Note: the PDK is modified. The flow below ran on ASAP7 with modified .lib files, in which the cells' delays, pin capacitances and power were randomly rescaled. The results are therefore not those of the original ASAP7. The other PDK files (.lef, .gds, wire RC) are unchanged.

File: src/rtl/spi_master.sv
// spi_master: SPI mode-0 style master that frames each payload word as
// {01, upper nibble, 10, lower nibble}, shifts it out MSB first and unpacks
// the word received on MISO in the same framing.
// Optional build macro SPI_MASTER_FRAME_CHECK_EN adds a check of the received
// marker bits that drives rx_frame_err; without it rx_frame_err is tied low.
// WORD_WIDTH must be even and >= 4; CLK_DIV must be >= 2.
// "release" is a reserved word in SystemVerilog, so that port is release_req.
// dbg_state exposes the FSM state for checkers.
//
// Handshake: a request is taken on the clk edge where start=1 and ready=1.
// tx_word and keep_sel are captured on that edge. ready is 1 only in IDLE
// (after the first edge out of reset) and in HOLD. start while ready=0 and
// release_req outside HOLD have no effect. rx_valid is a one-cycle pulse with
// rx_word (and rx_frame_err) valid in the same cycle; there is no
// back-pressure on the receive side.
module spi_master #(
  parameter int WORD_WIDTH = 8,
  parameter int CLK_DIV    = 5
) (
  input  logic                  clk,
  input  logic                  reset_n,
  input  logic                  start,
  input  logic [WORD_WIDTH-1:0] tx_word,
  input  logic                  keep_sel,
  input  logic                  release_req,
  output logic                  ready,
  output logic [WORD_WIDTH-1:0] rx_word,
  output logic                  rx_valid,
  output logic                  rx_frame_err,
  output logic                  spi_SCLK,
  output logic                  spi_SSEL,
  output logic                  spi_MOSI,
  input  logic                  spi_MISO,
  output logic [2:0]            dbg_state
);

  localparam int PACKET_WIDTH = WORD_WIDTH + 4;
  localparam int NIBBLE_WIDTH = WORD_WIDTH / 2;
  // Phase counter covers the longest phase (LEAD / GAP = two half-periods).
  localparam int PH_W  = $clog2(2 * CLK_DIV);
  localparam int BIT_W = $clog2(PACKET_WIDTH);

  localparam logic [PH_W-1:0]  PH_HALF_LAST = PH_W'(CLK_DIV - 1);
  localparam logic [PH_W-1:0]  PH_LONG_LAST = PH_W'(2 * CLK_DIV - 1);
  localparam logic [BIT_W-1:0] BIT_LAST     = BIT_W'(PACKET_WIDTH - 1);

  typedef enum logic [2:0] {
    ST_IDLE = 3'd0,
    ST_LEAD = 3'd1,
    ST_LOW  = 3'd2,
    ST_HIGH = 3'd3,
    ST_GAP  = 3'd4,
    ST_HOLD = 3'd5
  } state_t;

  state_t                  r_state;
  logic [PH_W-1:0]         r_phase;
  logic [BIT_W-1:0]        r_bit;
  logic [PACKET_WIDTH-1:0] r_tx;
  logic [PACKET_WIDTH-1:0] r_rx;
  logic                    r_keep;
  logic                    r_ready;
  logic                    r_sclk;
  logic                    r_ssel;
  logic                    r_rx_valid;
  logic [WORD_WIDTH-1:0]   r_rx_word;

  logic                    w_accept;
  logic [PACKET_WIDTH-1:0] w_packet;
  logic [WORD_WIDTH-1:0]   w_rx_word;

  assign w_accept = start && r_ready;

  assign w_packet = {2'b01, tx_word[WORD_WIDTH-1:NIBBLE_WIDTH],
                     2'b10, tx_word[NIBBLE_WIDTH-1:0]};

  // Strip the two marker pairs out of the received packet.
  assign w_rx_word = {r_rx[PACKET_WIDTH-3:PACKET_WIDTH/2],
                      r_rx[PACKET_WIDTH/2-3:0]};

`ifdef SPI_MASTER_FRAME_CHECK_EN
  logic r_frame_err;
  logic w_frame_bad;

  assign w_frame_bad = (r_rx[PACKET_WIDTH-1:PACKET_WIDTH-2] != 2'b01) ||
                       (r_rx[PACKET_WIDTH/2-1:PACKET_WIDTH/2-2] != 2'b10);
  assign rx_frame_err = r_frame_err;
`else
  // Marker bits are received but deliberately not inspected in this build.
  logic w_unused_markers;

  assign w_unused_markers = ^{r_rx[PACKET_WIDTH-1:PACKET_WIDTH-2],
                              r_rx[PACKET_WIDTH/2-1:PACKET_WIDTH/2-2]};
  assign rx_frame_err = 1'b0;
`endif

  // Transfer FSM: framing, SCLK generation, shifting and all registered outputs.
  always_ff @(posedge clk or negedge reset_n) begin
    if (!reset_n) begin
      r_state    <= ST_IDLE;
      r_phase    <= '0;
      r_bit      <= '0;
      r_tx       <= '0;
      r_rx       <= '0;
      r_keep     <= 1'b0;
      r_ready    <= 1'b0;
      r_sclk     <= 1'b0;
      r_ssel     <= 1'b1;
      r_rx_valid <= 1'b0;
      r_rx_word  <= '0;
`ifdef SPI_MASTER_FRAME_CHECK_EN
      r_frame_err <= 1'b0;
`endif
    end else begin
      r_rx_valid <= 1'b0;
      case (r_state)
        ST_IDLE: begin
          if (w_accept) begin
            r_state <= ST_LEAD;
            r_ready <= 1'b0;
            r_ssel  <= 1'b0;
            r_tx    <= w_packet;
            r_keep  <= keep_sel;
            r_phase <= '0;
            r_bit   <= '0;
            r_sclk  <= 1'b0;
          end else begin
            r_ready <= 1'b1;
          end
        end

        ST_LEAD: begin
          if (r_phase == PH_LONG_LAST) begin
            r_state <= ST_HIGH;
            r_phase <= '0;
            r_sclk  <= 1'b1;
            r_rx    <= {r_rx[PACKET_WIDTH-2:0], spi_MISO};
          end else begin
            r_phase <= r_phase + PH_W'(1);
          end
        end

        ST_HIGH: begin
          if (r_phase == PH_HALF_LAST) begin
            r_sclk  <= 1'b0;
            r_phase <= '0;
            if (r_bit == BIT_LAST) begin
              // Final fall: packet complete, publish the received word.
              r_rx_valid <= 1'b1;
              r_rx_word  <= w_rx_word;
`ifdef SPI_MASTER_FRAME_CHECK_EN
              r_frame_err <= w_frame_bad;
`endif
              r_tx <= '0;
              if (r_keep) begin
                r_state <= ST_HOLD;
                r_ready <= 1'b1;
              end else begin
                r_state <= ST_GAP;
                r_ssel  <= 1'b1;
              end
            end else begin
              r_state <= ST_LOW;
              r_tx    <= {r_tx[PACKET_WIDTH-2:0], 1'b0};
              r_bit   <= r_bit + BIT_W'(1);
            end
          end else begin
            r_phase <= r_phase + PH_W'(1);
          end
        end

        ST_LOW: begin
          if (r_phase == PH_HALF_LAST) begin
            r_state <= ST_HIGH;
            r_phase <= '0;
            r_sclk  <= 1'b1;
            r_rx    <= {r_rx[PACKET_WIDTH-2:0], spi_MISO};
          end else begin
            r_phase <= r_phase + PH_W'(1);
          end
        end

        ST_GAP: begin
          if (r_phase == PH_LONG_LAST) begin
            r_state <= ST_IDLE;
            r_phase <= '0;
            r_ready <= 1'b1;
          end else begin
            r_phase <= r_phase + PH_W'(1);
          end
        end

        ST_HOLD: begin
          // start wins over a simultaneous release; SSEL stays low.
          if (w_accept) begin
            r_state <= ST_LEAD;
            r_ready <= 1'b0;
            r_tx    <= w_packet;
            r_keep  <= keep_sel;
            r_phase <= '0;
            r_bit   <= '0;
          end else if (release_req) begin
            r_state <= ST_GAP;
            r_ready <= 1'b0;
            r_ssel  <= 1'b1;
            r_phase <= '0;
          end
        end

        default: begin
          r_state <= ST_IDLE;
          r_ready <= 1'b0;
          r_ssel  <= 1'b1;
          r_sclk  <= 1'b0;
          r_tx    <= '0;
          r_phase <= '0;
        end
      endcase
    end
  end

  assign ready     = r_ready;
  assign rx_word   = r_rx_word;
  assign rx_valid  = r_rx_valid;
  assign spi_SCLK  = r_sclk;
  assign spi_SSEL  = r_ssel;
  assign spi_MOSI  = r_tx[PACKET_WIDTH-1];
  assign dbg_state = r_state;

endmodule

File: config.mk
export PLATFORM = asap7
export DESIGN_NAME = spi_master
export DESIGN_NICKNAME = d
export VERILOG_FILES = /design/src/rtl/spi_master.sv
export SDC_FILE = /design/constraint.sdc
export NUM_CORES = 1
export LEC_CHECK = 0
export ABC_AREA = 1
export BUFFER_PORTS_ARGS = -buffer_cell BUFx4_ASAP7_75t_R
export CAP_MARGIN = 20
export CORE_MARGIN = 2
export CORE_UTILIZATION = 40
export CORNER = TC
export DETAILED_ROUTE_END_ITERATION = 10
export GPL_TIMING_DRIVEN = 0
export PLACE_DENSITY_LB_ADDON = 0.3
export SLEW_MARGIN = 20
export SYNTH_ARGS = -nofsm -noshare
export SYNTH_HDL_FRONTEND = slang
export SYNTH_SLANG_ARGS = --single-unit
export TC_NLDM_LIB_FILES = /design/modified/asap7sc7p5t_AO_RVT_TT_nldm_211120.lib /design/modified/asap7sc7p5t_INVBUF_RVT_TT_nldm_220122.lib /design/modified/asap7sc7p5t_OA_RVT_TT_nldm_211120.lib /design/modified/asap7sc7p5t_SIMPLE_RVT_TT_nldm_211120.lib /design/modified/asap7sc7p5t_SEQ_RVT_TT_nldm_220123.lib
File: constraint.sdc
# times in ps, capacitances in fF
create_clock -name clk -period 270 [get_ports clk]
set_input_delay 54 -clock clk [delete_from_list [all_inputs] [get_ports clk]]
set_output_delay 54 -clock clk [all_outputs]
set_load 1 [all_outputs]
File: asap7_excerpts/config.mk
# Excerpt of asap7/config.mk
# The design's config.mk overrides what is set with ?=.
export DONT_USE_CELLS          = *x1p*_ASAP7* *xp*_ASAP7*
export DONT_USE_CELLS          += SDF* ICG*
export IO_PLACER_H             ?= M4
export IO_PLACER_V             ?= M5
export PLACE_DENSITY ?= 0.60
export MIN_ROUTING_LAYER       ?= M2
export MIN_CLK_ROUTING_LAYER   ?= M4
export MAX_ROUTING_LAYER       ?= M7
File: asap7_excerpts/tech.lef
# Excerpt of asap7/lef/asap7_tech_1x_201209.lef
LAYER M1
  TYPE ROUTING ;
  DIRECTION VERTICAL ;
  PITCH 0.036 ;
  WIDTH 0.018 ;
END M1
LAYER M2
  TYPE ROUTING ;
  DIRECTION HORIZONTAL ;
  WIDTH 0.018 ;
  PITCH 0.045 0.036 ;
END M2
LAYER M3
  TYPE ROUTING ;
  DIRECTION VERTICAL ;
  PITCH 0.036 ;
  WIDTH 0.018 ;
END M3
LAYER M4
  TYPE ROUTING ;
  DIRECTION HORIZONTAL ;
  PITCH 0.048 ;
  WIDTH 0.024 ;
END M4
LAYER M5
  TYPE ROUTING ;
  DIRECTION VERTICAL ;
  PITCH 0.048 ;
  WIDTH 0.024 ;
END M5
LAYER M6
  TYPE ROUTING ;
  DIRECTION HORIZONTAL ;
  PITCH 0.064 ;
  WIDTH 0.032 ;
END M6
LAYER M7
  TYPE ROUTING ;
  DIRECTION VERTICAL ;
  PITCH 0.064 ;
  WIDTH 0.032 ;
  TYPE ROUTING ;
  DIRECTION VERTICAL ;
END M7
# Excerpt of asap7/lef/asap7sc7p5t_28_R_1x_220121a.lef
SITE asap7sc7p5t
  CLASS CORE ;
  SIZE 0.054 BY 0.270 ;
END asap7sc7p5t
File: asap7_excerpts/setRC.tcl
# Excerpt of asap7/setRC.tcl
# Resistance in kohm and capacitance in fF, per um of wire. Final timing uses extracted values instead.
set_layer_rc -layer M2 -resistance 4.62311E-02 -capacitance 1.84542E-01
set_layer_rc -layer M3 -resistance 3.63251E-02 -capacitance 1.53955E-01
set_layer_rc -layer M4 -resistance 2.03083E-02 -capacitance 1.89434E-01
set_layer_rc -layer M5 -resistance 1.93005E-02 -capacitance 1.71593E-01
set_layer_rc -layer M6 -resistance 1.18619E-02 -capacitance 1.76146E-01
set_layer_rc -layer M7 -resistance 1.25311E-02 -capacitance 1.47030E-01
set_wire_rc -signal -resistance 3.23151E-02 -capacitance 1.73323E-01
set_wire_rc -clock -resistance 5.13971E-02 -capacitance 1.44549E-01
File: asap7_excerpts/modified/cells.lib
/* Modified .lib (not the original ASAP7 values) */
/* Excerpt of the modified library that the flow read. It holds, for a selection of cell families,
   the type with the most total area after synthesis (run 1). Some cells of the worst setup path
   after synthesis (run 1) are included. Delay tables are given for some arcs of that path, cut to
   the rows and columns near its slews and loads. Further tables are examples, with their first few
   index points only. Units and nominal conditions, the same in each file, are given once.
   Everything else is left out. */
/* /design/modified/asap7sc7p5t_AO_RVT_TT_nldm_211120.lib (modified) */
library (asap7sc7p5t_AO_RVT_TT_nldm_211120) {
  delay_model : table_lookup;
  capacitive_load_unit (1,ff);
  leakage_power_unit : "1pW";
  time_unit : "1ps";
  voltage_unit : "1V";
  input_threshold_pct_fall : 50;
  input_threshold_pct_rise : 50;
  nom_voltage : 0.7;
  output_threshold_pct_fall : 50;
  output_threshold_pct_rise : 50;
  slew_lower_threshold_pct_fall : 10;
  slew_lower_threshold_pct_rise : 10;
  slew_upper_threshold_pct_fall : 90;
  slew_upper_threshold_pct_rise : 90;
  lu_table_template (delay_template_7x7_x1) {
    variable_1 : input_net_transition;
    variable_2 : total_output_net_capacitance;
  }
  cell (AOI21x1_ASAP7_75t_R) {
    area : 0.11664;
    leakage_power () {
      value : 44.4356;
    }
    pin (Y) {
      direction : output;
      function : "(!A1 * !B) + (!A2 * !B)";
      max_capacitance : 23.04;
      timing () {
        related_pin : "A2";
        timing_sense : negative_unate;
        timing_type : combinational;
        cell_fall (delay_template_7x7_x1) {
          index_1 ("10, 20, 40");
          index_2 ("1.44, 2.88");
          values ( \
            "13.4784, 18.497", \
            "16.1673, 21.418", \
            "20.3031, 26.4176" \
          );
        }
      }
    }
    pin (A1) {
      direction : input;
      capacitance : 1.21265;
    }
    pin (A2) {
      direction : input;
      capacitance : 1.04999;
    }
    pin (B) {
      direction : input;
      capacitance : 1.23646;
    }
  }
}
/* /design/modified/asap7sc7p5t_INVBUF_RVT_TT_nldm_220122.lib (modified) */
library (asap7sc7p5t_INVBUF_RVT_TT_nldm_211120) {
  lu_table_template (delay_template_7x7_x1) {
    variable_1 : input_net_transition;
    variable_2 : total_output_net_capacitance;
  }
  cell (BUFx12f_ASAP7_75t_R) {
    area : 0.26244;
    leakage_power () {
      value : 351.974;
    }
    pin (Y) {
      direction : output;
      function : "A";
      max_capacitance : 368.64;
    }
    pin (A) {
      direction : input;
      capacitance : 2.27259;
    }
  }
  cell (BUFx4f_ASAP7_75t_R) {
    area : 0.11664;
    pin (Y) {
      direction : output;
      function : "A";
      max_capacitance : 184.32;
      timing () {
        related_pin : "A";
        timing_sense : positive_unate;
        timing_type : combinational;
        cell_rise (delay_template_7x7_x1) {
          index_1 ("10, 20, 40");
          index_2 ("5.76, 11.52");
          values ( \
            "26.6187, 34.1191", \
            "30.6682, 38.1237", \
            "37.1296, 44.6799" \
          );
        }
      }
    }
    pin (A) {
      direction : input;
      capacitance : 0.974064;
    }
  }
  cell (INVx11_ASAP7_75t_R) {
    area : 0.18954;
    pin (Y) {
      direction : output;
      function : "!A";
      max_capacitance : 368.64;
      timing () {
        related_pin : "A";
        timing_sense : negative_unate;
        timing_type : combinational;
        cell_rise (delay_template_7x7_x1) {
          index_1 ("5, 10, 20");
          index_2 ("5.76, 11.52, 23.04, 46.08");
          values ( \
            "7.36375, 9.95273, 15.0246, 25.0069", \
            "9.32229, 12.0146, 17.0289, 27.1041", \
            "12.1159, 15.736, 21.3173, 31.3772" \
          );
        }
      }
    }
    pin (A) {
      direction : input;
      capacitance : 6.96611;
    }
  }
  cell (INVx1_ASAP7_75t_R) {
    area : 0.04374;
    leakage_power () {
      value : 29.1605;
    }
    pin (Y) {
      direction : output;
      function : "!A";
      max_capacitance : 46.08;
    }
    pin (A) {
      direction : input;
      capacitance : 0.681921;
    }
  }
}
/* /design/modified/asap7sc7p5t_OA_RVT_TT_nldm_211120.lib (modified) */
library (asap7sc7p5t_OA_RVT_TT_nldm_211120) {
  lu_table_template (delay_template_7x7_x1) {
    variable_1 : input_net_transition;
    variable_2 : total_output_net_capacitance;
  }
  cell (OAI21x1_ASAP7_75t_R) {
    area : 0.11664;
    leakage_power () {
      value : 88.2536;
    }
    pin (Y) {
      direction : output;
      function : "(!A1 * !A2) + (!B)";
      max_capacitance : 46.08;
      timing () {
        related_pin : "A1";
        timing_sense : negative_unate;
        timing_type : combinational;
        cell_rise (delay_template_7x7_x1) {
          index_1 ("5, 10");
          index_2 ("0.72, 1.44, 2.88");
          values ( \
            "8.78186, 11.2042, 16.0116", \
            "10.0713, 12.518, 17.3557" \
          );
        }
      }
    }
    pin (A1) {
      direction : input;
      capacitance : 1.24589;
    }
    pin (A2) {
      direction : input;
      capacitance : 1.0668;
    }
    pin (B) {
      direction : input;
      capacitance : 1.40077;
    }
  }
}
/* /design/modified/asap7sc7p5t_SIMPLE_RVT_TT_nldm_211120.lib (modified) */
library (asap7sc7p5t_SIMPLE_RVT_TT_nldm_211120) {
  lu_table_template (delay_template_7x7_x1) {
    variable_1 : input_net_transition;
    variable_2 : total_output_net_capacitance;
  }
  power_lut_template (power_template_7x7_x1) {
    variable_1 : input_transition_time;
    variable_2 : total_output_net_capacitance;
  }
  cell (AND2x2_ASAP7_75t_R) {
    area : 0.08748;
    leakage_power () {
      value : 55.4208;
    }
    pin (Y) {
      direction : output;
      function : "(A * B)";
      max_capacitance : 92.16;
      timing () {
        related_pin : "A";
        timing_sense : positive_unate;
        timing_type : combinational;
        cell_rise (delay_template_7x7_x1) {
          index_1 ("5, 10, 20");
          index_2 ("1.44, 2.88");
          values ( \
            "20.9951, 24.8666", \
            "22.3038, 26.1636", \
            "24.7981, 28.6513" \
          );
        }
      }
    }
    pin (A) {
      direction : input;
      capacitance : 0.66699;
    }
    pin (B) {
      direction : input;
      capacitance : 0.726324;
    }
  }
  cell (NAND2x1_ASAP7_75t_R) {
    area : 0.08748;
    leakage_power () {
      value : 65.6896;
    }
    pin (Y) {
      direction : output;
      function : "(!A) + (!B)";
      max_capacitance : 46.08;
      internal_power () {
        related_pin : "B";
        rise_power (power_template_7x7_x1) {
          index_1 ("5, 10");
          index_2 ("0.72, 1.44");
          values ( \
            "0.176444, 0.183463", \
            "0.169503, 0.175002" \
          );
        }
      }
    }
    pin (A) {
      direction : input;
      capacitance : 1.01989;
    }
    pin (B) {
      direction : input;
      capacitance : 1.02004;
    }
  }
  cell (NAND2x2_ASAP7_75t_R) {
    area : 0.1458;
    pin (Y) {
      direction : output;
      function : "(!A) + (!B)";
      max_capacitance : 92.16;
      timing () {
        related_pin : "B";
        timing_sense : negative_unate;
        timing_type : combinational;
        cell_rise (delay_template_7x7_x1) {
          index_1 ("20, 40");
          index_2 ("2.88, 5.76, 11.52");
          values ( \
            "18.9496, 25.5376, 38.4699", \
            "25.364, 33.692, 47.0532" \
          );
        }
      }
    }
    pin (A) {
      direction : input;
      capacitance : 1.97971;
    }
    pin (B) {
      direction : input;
      capacitance : 2.10071;
    }
  }
  cell (NOR2x1_ASAP7_75t_R) {
    area : 0.08748;
    leakage_power () {
      value : 52.5202;
    }
    pin (Y) {
      direction : output;
      function : "(!A * !B)";
      max_capacitance : 46.08;
      internal_power () {
        related_pin : "B";
        rise_power (power_template_7x7_x1) {
          index_1 ("5, 10");
          index_2 ("0.72, 1.44");
          values ( \
            "0.221239, 0.225574", \
            "0.214224, 0.220896" \
          );
        }
      }
    }
    pin (A) {
      direction : input;
      capacitance : 1.00136;
    }
    pin (B) {
      direction : input;
      capacitance : 1.01718;
    }
  }
  cell (NOR2x2_ASAP7_75t_R) {
    area : 0.1458;
    pin (Y) {
      direction : output;
      function : "(!A * !B)";
      max_capacitance : 92.16;
      timing () {
        related_pin : "A";
        timing_sense : negative_unate;
        timing_type : combinational;
        cell_fall (delay_template_7x7_x1) {
          index_1 ("40, 80");
          index_2 ("5.76, 11.52");
          values ( \
            "23.5148, 31.7449", \
            "31.6981, 42.6713" \
          );
        }
      }
    }
    pin (A) {
      direction : input;
      capacitance : 1.93079;
    }
    pin (B) {
      direction : input;
      capacitance : 2.05083;
    }
  }
  cell (OR3x1_ASAP7_75t_R) {
    area : 0.08748;
    leakage_power () {
      value : 39.5146;
    }
    pin (Y) {
      direction : output;
      function : "(A) + (B) + (C)";
      max_capacitance : 46.08;
      timing () {
        related_pin : "A";
        timing_sense : positive_unate;
        timing_type : combinational;
        cell_rise (delay_template_7x7_x1) {
          index_1 ("5, 10, 20");
          index_2 ("0.72, 1.44, 2.88");
          values ( \
            "12.5064, 15.3831, 20.8499", \
            "14.0816, 16.9528, 22.4282", \
            "16.7841, 19.6623, 25.1437" \
          );
        }
      }
    }
    pin (A) {
      direction : input;
      capacitance : 0.680235;
    }
    pin (B) {
      direction : input;
      capacitance : 0.636021;
    }
    pin (C) {
      direction : input;
      capacitance : 0.63635;
    }
  }
  cell (TIEHIx1_ASAP7_75t_R) {
    area : 0.04374;
    leakage_power () {
      value : 0.42088;
    }
    pin (H) {
      direction : output;
      function : "1";
    }
  }
  cell (XOR2x2_ASAP7_75t_R) {
    area : 0.16038;
    leakage_power () {
      value : 160.328;
    }
    pin (Y) {
      direction : output;
      function : "(A * !B) + (!A * B)";
      max_capacitance : 92.16;
      timing () {
        related_pin : "A";
        timing_sense : positive_unate;
        timing_type : combinational;
        when : "!B";
        cell_rise (delay_template_7x7_x1) {
          index_1 ("5, 10");
          index_2 ("1.44, 2.88");
          values ( \
            "17.9179, 20.9567", \
            "18.8562, 21.893" \
          );
        }
      }
    }
    pin (A) {
      direction : input;
      capacitance : 0.884004;
    }
    pin (B) {
      direction : input;
      capacitance : 0.93315;
    }
  }
}
/* /design/modified/asap7sc7p5t_SEQ_RVT_TT_nldm_220123.lib (modified) */
library (asap7sc7p5t_SEQ_RVT_TT_nldm_220123) {
  lu_table_template (delay_template_7x7) {
    variable_1 : input_net_transition;
    variable_2 : total_output_net_capacitance;
  }
  power_lut_template (passive_power_template_7x1) {
    variable_1 : input_transition_time;
  }
  cell (DFFASRHQNx1_ASAP7_75t_R) {
    area : 0.37908;
    leakage_power () {
      value : 164.476;
    }
    pin (QN) {
      direction : output;
      function : "IQN";
      max_capacitance : 46.08;
      timing () {
        related_pin : "CLK";
        timing_sense : non_unate;
        timing_type : rising_edge;
        cell_fall (delay_template_7x7) {
          index_1 ("5, 10");
          index_2 ("0.72, 1.44, 2.88");
          values ( \
            "50.2236, 55.8077, 64.5275", \
            "51.8667, 57.4636, 66.1876" \
          );
        }
      }
    }
    pin (CLK) {
      direction : input;
      capacitance : 0.513818;
      internal_power () {
        when : "(!D * !RESETN * !SETN * !QN)";
        rise_power (passive_power_template_7x1) {
          index_1 ("5, 10");
          values ( \
            "0.280365, 0.277313" \
          );
        }
      }
    }
    pin (D) {
      direction : input;
      capacitance : 0.623464;
    }
    pin (RESETN) {
      direction : input;
      capacitance : 0.821167;
    }
    pin (SETN) {
      direction : input;
      capacitance : 1.19819;
    }
    ff (IQN,IQNN) {
      clear : "!SETN";
      clocked_on : "CLK";
      next_state : "!D";
      preset : "!RESETN";
    }
  }
}
The following results are with the modified .lib, not the original.
# The excerpt's cells in the synthesized netlist (run 1)
# synth_cell_usage
cell,count,total_area_um2
DFFASRHQNx1,46,17.438
NOR2x1,69,6.036
NOR2x2,23,3.353
NAND2x1,35,3.062
OAI21x1,25,2.916
INVx1,61,2.668
AOI21x1,14,1.633
BUFx12f,2,0.525
XOR2x2,3,0.481
NAND2x2,2,0.292
BUFx4f,2,0.233
INVx11,1,0.190
AND2x2,2,0.175
OR3x1,2,0.175
TIEHIx1,1,0.044
types not in the excerpt (18),58,7.552
all cells,346,46.773

# Slew, load and delay along the worst setup path after synthesis (run 1)
# Ideal clock, no wire load.
# synth_path_start
kind,register to register
launch_clock_arrival_ps,0.0
# synth_path_arcs
cell,pins,edges,input_slew_ps,fanout,load_cap_fF,cell_delay_ps
DFFASRHQNx1,CLK->QN,rise->fall,0.0,1,2.27,59.2
BUFx12f,A->Y,fall->fall,32.4,5,12.23,34.7
INVx11,A->Y,fall->rise,16.5,9,11.94,14.6
NOR2x2,B->Y,rise->fall,17.1,4,5.00,14.9
NAND2x2,B->Y,fall->rise,21.1,9,9.22,33.8
NOR2x2,A->Y,rise->fall,53.6,4,5.92,26.6
NOR3x2,A->Y,fall->rise,28.9,4,5.17,20.0
BUFx4f,A->Y,rise->rise,28.6,10,10.50,39.6
AOI21x1,A2->Y,rise->fall,33.7,1,1.93,21.0
NOR2x2,A->Y,fall->rise,27.8,1,0.62,10.5
# synth_capture
t_arrival_ps,274.9
t_required_ps,251.9
path_slack_ps,-23.0

The following results are with the modified .lib, not the original.
==> flow_metrics.tcl, run 1 <==
set metrics [dict create \
    status "finished with violations" \
    failed_checks "negative setup slack" \
    critical_path.max_stage_delay_ps 69 \
    drv_slew 0 \
    multi_input_area_um2 25.9 \
    cts_num_sinks 46 \
    synthCells 346 \
    final_cell_mix "NOR2x1, INVx1, DFFASRHQNx1, TIEHIx1, NOR2x2" \
    end_kind "flop" \
    slew_headroom 0.509 \
    initial_core_util 0.413 \
    r2r-end "r_tx[9]" \
    vias_per_cell 5.61 \
    critPathTopFamily "buffers and inverters" \
    cell_internal_pwr_uw 166 \
    port_buffers 29 \
    drt_iter0_drc 71 \
    antenna_cells 0 \
    ant_nets 0 \
    fp.dieW_um 14.8 \
    grt_pass1_wl_mm 1.41 \
    worstPathCellList "BUFx6f > BUFx3 > NAND2x2 > OAI21x1 > INVx3 > NAND2x2 > BUFx6f > NOR2x2 > NOR2x2" \
    setup_ws_ps -20.1 \
    ys.flop_type "DFFASRHQNx1" \
    holdWs_ps 9.55 \
    cts_root_buf "BUFx4" \
    grtUsageTotal 0.0494 \
    clock_power_share 0.417 \
    fp.dieArea_um2 219 \
    slowest_stage "DFFASRHQNx1" \
    r2r_setup_slack_ps -20 \
    powerDensity_nw_per_um2 4300 \
    final_layout_size_suffix_gt1_frac 0.360 \
    yosysWarnings 1 \
    htree_levels 2 \
    clock_path_buffers 2 \
    ys_ff_latch 46 \
    place_congestion 0.532 \
    synth_area_um2 46.8 \
    seq_area_frac_synth 0.373 \
    startpoint_type "flop" \
    reg2regPathDepth 9 \
    wl_um 845 \
    grt_max_degree 47 \
    grt_pass1_vias 2948 \
    swShare 0.369 \
    num-fill-cells 587 \
    crit_required_ps 331 \
    cts_tree "built" \
    path_buf_inv 4 \
    timing.final.crit_share 1.07 \
    cap_violations 0 \
    vias 3084 \
    finClkSkew_ps 5.38 \
    power_uw 263 \
    leakage_uw 0.0349 \
    nets 485 \
    cts_inserted_buffers 5 \
    yosysUniqueCellTypes 33 \
    num_rows 39 \
    max_freq_mhz 3450 \
    setup_viol 35 \
    worst_ep_arrival_time_ps 351 \
    async_reset_ff_frac 1.00 \
    p_seq_frac 0.505 \
    avgRoutedWirePerCell_um 1.54 \
    combPwrFrac 0.078 \
    worstMarginPinSlew_ps 157 \
    hold_violations 0 \
    grt_setup_unrepaired "yes" \
    route.detailed.drc 0 \
    r2r-start "dbg_state[0]" \
    core_area_um2 113 \
    die_h_um 14.8 \
    worstSetupPathType "reg2reg" \
    crit_cells 9 \
    gr-total-overflow 0 \
    syn2layout_area_growth_pct 30.8 \
    clock_latency_ps 76 \
    final_common_cell "NOR2x1" \
    hp-class "in2async" \
    layout_min_cycle_time_ps 290 \
    ioPinCount 31 \
    drt-pass1-iter-count 2 \
    hpwlAfterDp_um 599 \
    peakVddDrop_mv 2.21 \
    seq_area_um2 17.4 \
    p_switching_uw 96.9 \
    path_max_fanout 6 \
    synth.avg_cell_area_um2 0.135 \
    clkTransAtPathRegs_ps 38 \
]
[cell usage after synthesis, types with 3 or more instances]
| master | number | share of area |
|---|---|---|
| BUFx6f | 3 | 0.0094 |
| NOR3x2 | 3 | 0.019 |
| INVx1 | 61 | 0.057 |
| INVx2 | 3 | 0.0037 |
| DFFASRHQNx1 | 46 | 0.37 |
| OA21x2 | 12 | 0.026 |
| XOR2x2 | 3 | 0.010 |
| AOI21x1 | 14 | 0.035 |
| NOR2x1 | 69 | 0.13 |
| OAI22x1 | 10 | 0.031 |
| OAI21x1 | 25 | 0.062 |
| NOR3x1 | 11 | 0.038 |
| NAND2x1 | 35 | 0.065 |
| NOR2x2 | 23 | 0.072 |
[cells by family after synthesis]
group           share of synthesized area
other cells                       0.00187
xor+xnor                           0.0137
simple gates                        0.347
compound gates                      0.161
flops                               0.373
buf+inv                             0.104
[flip-flops by register name (all words and copies together), names as in the netlist]
register   count
r_rx          10
r_tx          12
r_phase        4
spi_SSEL       1
r_bit          4
r_keep         1
spi_SCLK       1
rx_word        8
rx_valid       1
dbg_state      3
ready          1
[metal layers]
metal | global-route usage | vias to the layer above | wire length [µm]
M6 | 0 | 0 | 0
M5 | 0.0128 | 0 | 24
M3 | 0.0994 | 104 | 428
M1 | - | 1249 | -
M7 | 0 | - | 0
M2 | 0.113 | 1710 | 339
M4 | 0.0153 | 21 | 52
[power groups by stage]
stage               registers [µW]  logic [µW]  clock network (µW)
global placement               138        20.1                   0
global route                   133        22.2                 120
finish                         133        20.5                 110
detailed placement             138        20.2                   0
CTS                            133        20.5                 112
floorplan                      138        11.1                   0
[area by class of cell]
cell class,instances,share of cell area
inverter,67,0.0551
timing repair inverter,1,0.00143
timing repair buffer,72,0.120
sequential,46,0.285
tie,47,0.0336
buffer,11,0.0288
clock inverter,3,0.00810
tap,78,0.0372
multi-input combinational,220,0.423
clock buffer,5,0.00834
[how the worst max path moves through the flow]
stage | startpoint | endpoint
floorplan | dbg_state[2] | r_tx[1]
global placement | start | r_tx[1]
detailed placement | start | r_tx[1]
CTS | dbg_state[2] | r_tx[10]
global route | dbg_state[2] | r_tx[4]
finish | dbg_state[0] | r_tx[9]
[metrics by stage]
step	util	TNS [ps]	cells	setup slack, ps	area [µm²]
after global placement	0.479	-1013	498	-48.4	54.2
after floorplan	-	-271	391	-18.4	49.0
after CTS	0.530	-306	541	-18.1	60.0
after global routing	0.541	-712	550	-27.9	61.2
final	0.541	-365	550	-20.1	61.2
after detailed placement	0.479	-1079	498	-50.3	54.2
[what timing repair did]
item / 4_1_cts / 5_1_grt
setup buffers: 29 / 8
pin swaps: 15 / 11
setup endpoints to repair: 45 / 42
cloned: 6 / 0
hold buffers: 1 / 1
hold endpoints to repair: 1 / 1
resized for setup: 39 / 7
Power figures use the tool's default switching activity.
==> run 2: changes to the inputs <==
- CORE_ASPECT_RATIO: default -> 0.8
- clock period: 270 -> 310 ps (I/O delays scaled with it)
The following results are with the modified .lib, not the original.
==> run 2 against run 1 <==
First-iteration DRC count decreased by 13%; critical path type unchanged; worst hold slack worse by 1.3 ps; critical path depth increased by 1; the run now ends clean; flip-flop and latch count is the same; cell count shrank 6.9%; non-clock buffer count decreased by 29; sequential power down 14%.
==> flow_metrics.tcl, run 2 (synthesis results as in run 1) <==
set metrics [dict create \
    layout_min_cycle_time_ps 301 \
    grt_max_degree 47 \
    vias 2973 \
    combPwrFrac 0.077 \
    cts_root_buf "BUFx4" \
    avgRoutedWirePerCell_um 1.60 \
    clkTransAtPathRegs_ps 39 \
    end_kind "flop" \
    fp.dieArea_um2 220 \
    hpwlAfterDp_um 611 \
    worst_ep_arrival_time_ps 362 \
    r2r-end "r_rx[6]" \
    drt-pass1-iter-count 2 \
    peakVddDrop_mv 1.71 \
    wl_um 818 \
    path_max_fanout 9 \
    critPathMostFrequentCell "NOR2x1" \
    fin_cells 512 \
    place_ws_ps -21.5 \
    clock_power_share 0.416 \
    dp.cells 490 \
    die_h_um 13.7 \
    htree_levels 2 \
    hp-class "in2reg" \
    gr-total-overflow 0 \
    drt_iter0_drc 62 \
    port_buffers 29 \
    slew_headroom 0.515 \
    grtUsageTotal 0.0470 \
    grt_pass1_wl_mm 1.37 \
    largest_reg_flops 12 \
    finClkSkew_ps 4.83 \
    setup_ws_ps 8.98 \
    setup_viol 0 \
    place_congestion 0.524 \
    cp-endpoint "r_rx[6]" \
    cap_violations 0 \
    grt_pass1_vias 2795 \
    wl_m4_um 53 \
    fp.dieW_um 16.1 \
    leakage_uw 0.0300 \
    clock_latency_ps 75 \
    crit_required_ps 371 \
    grt_setup_unrepaired "yes" \
    reg2regPathDepth 10 \
    powerDensity_nw_per_um2 4030 \
    p_seq_frac 0.506 \
    vias_per_cell 5.81 \
    final_cell_mix "NOR2x1, INVx1, DFFASRHQNx1, TIEHIx1, BUFx4" \
    startpoint_type "flop" \
    power_uw 228 \
    p_switching_uw 83.8 \
    swShare 0.368 \
    drv_slew 0 \
    antenna_cells 0 \
    ant_nets 0 \
    crit_path_start "dbg_state[2]" \
    status "finished, final reports clean" \
    worstMarginPinSlew_ps 155 \
    cts_inserted_buffers 5 \
    final_layout_size_suffix_gt1_frac 0.276 \
    wl_m2_um 367 \
    initial_core_util 0.413 \
    nets 455 \
    worstSetupPathType "reg2reg" \
    syn2layout_area_growth_pct 21.0 \
    hold_depth 3 \
    hold_violations 0 \
    r2r-start "dbg_state[2]" \
    max_freq_mhz 3320 \
    r2r_setup_slack_ps 9 \
    timing.final.crit_share 0.971 \
    routed-wl-m3_um 371 \
    cts_num_sinks 46 \
    route.detailed.drc 0 \
    slowest_stage "DFFASRHQNx1" \
    worstPathCellList "BUFx12f > INVx11 > NOR2x2 > NAND2x1 > NOR2x1 > NOR2x1 > INVx2 > NOR2x1 > NOR2x1 > NOR2x1" \
    setup-tns-final_ps 0 \
    cell_internal_pwr_uw 144 \
    cts_tree "built" \
    num_rows 35 \
    clock_path_buffers 2 \
    ioPinCount 31 \
    core_area_um2 113 \
    final_common_cell "NOR2x1" \
    cts_hold_buf 0 \
    critical_path.max_stage_delay_ps 71 \
    regMostFlops "r_tx" \
]
run 2: cell count changes in the layout (fill, tap and decap cells not counted), sizes merged:
cell / previous run / this run
BUF: 88 / 59
INV: 70 / 69
run 2: worst min path at each step:
stage          startpoint        to  slack (ps)
6_report         spi_MISO   r_rx[0]           8
5_1_grt          spi_MISO   r_rx[0]           4
4_1_cts          spi_MISO   r_rx[0]           7
3_5_place_dp     spi_SCLK  spi_SCLK          55
3_3_place_gp     spi_SCLK  spi_SCLK          54
2_1_floorplan     reset_n  spi_SSEL          36
run 2: area by class of cell:
type                       instances  area [µm²]
inverter                          67        3.25
fill                             608        56.7
buffer                            11        1.62
clock buffer                       5       0.510
sequential                        46        17.4
tap                               70        2.04
multi-input combinational        220        24.8
tie                               47        2.06
clock inverter                     3       0.496
timing repair buffer              43        4.36
run 2: power groups by stage:
stage	Combinational (µW)	Sequential, µW	Clock, µW
floorplan	9.65	120	0
global placement	17.5	120	0
detailed placement	17.6	120	0
CTS	17.7	115	98.0
global route	19.1	115	103
finish	17.6	115	95.0
run 2: worst max-delay path: cells and delay by family (launching register included):
kind,cells,cell delay (ps)
flip-flops,1,71
buffers and inverters,3,77
AND/OR/NAND/NOR,7,133
run 2: what timing repair did:
item / 4_1_cts / 5_1_grt
gates cloned: 1 / 2
gates resized for setup: 3 / 13
pin swaps: 2 / 2
setup endpoints to repair: 11 / 25
setup buffers: 5 / 7
run 2: routing by layer:
metal / global-route usage / up-vias / share of wire
M3: 0.0864 / 114 / 0.45
M4: 0.0146 / 27 / 0.065
M2: 0.117 / 1642 / 0.45
M5: 0.0108 / 0 / 0.032
M1: - / 1190 / -
M7: 0 / - / 0
M6: 0 / 0 / 0
run 2: stage by stage:
| stage | hold WS, ps | utilization | area, µm² |
|---|---|---|---|
| final | 8.29 | 0.500 | 56.6 |
| after global routing | 3.77 | 0.500 | 56.6 |
| after CTS | 7.25 | 0.488 | 55.3 |
| after detailed placement | 54.6 | 0.474 | 53.7 |
| after global placement | 54.3 | 0.474 | 53.7 |
| after floorplan | 36.4 | - | 48.7 |
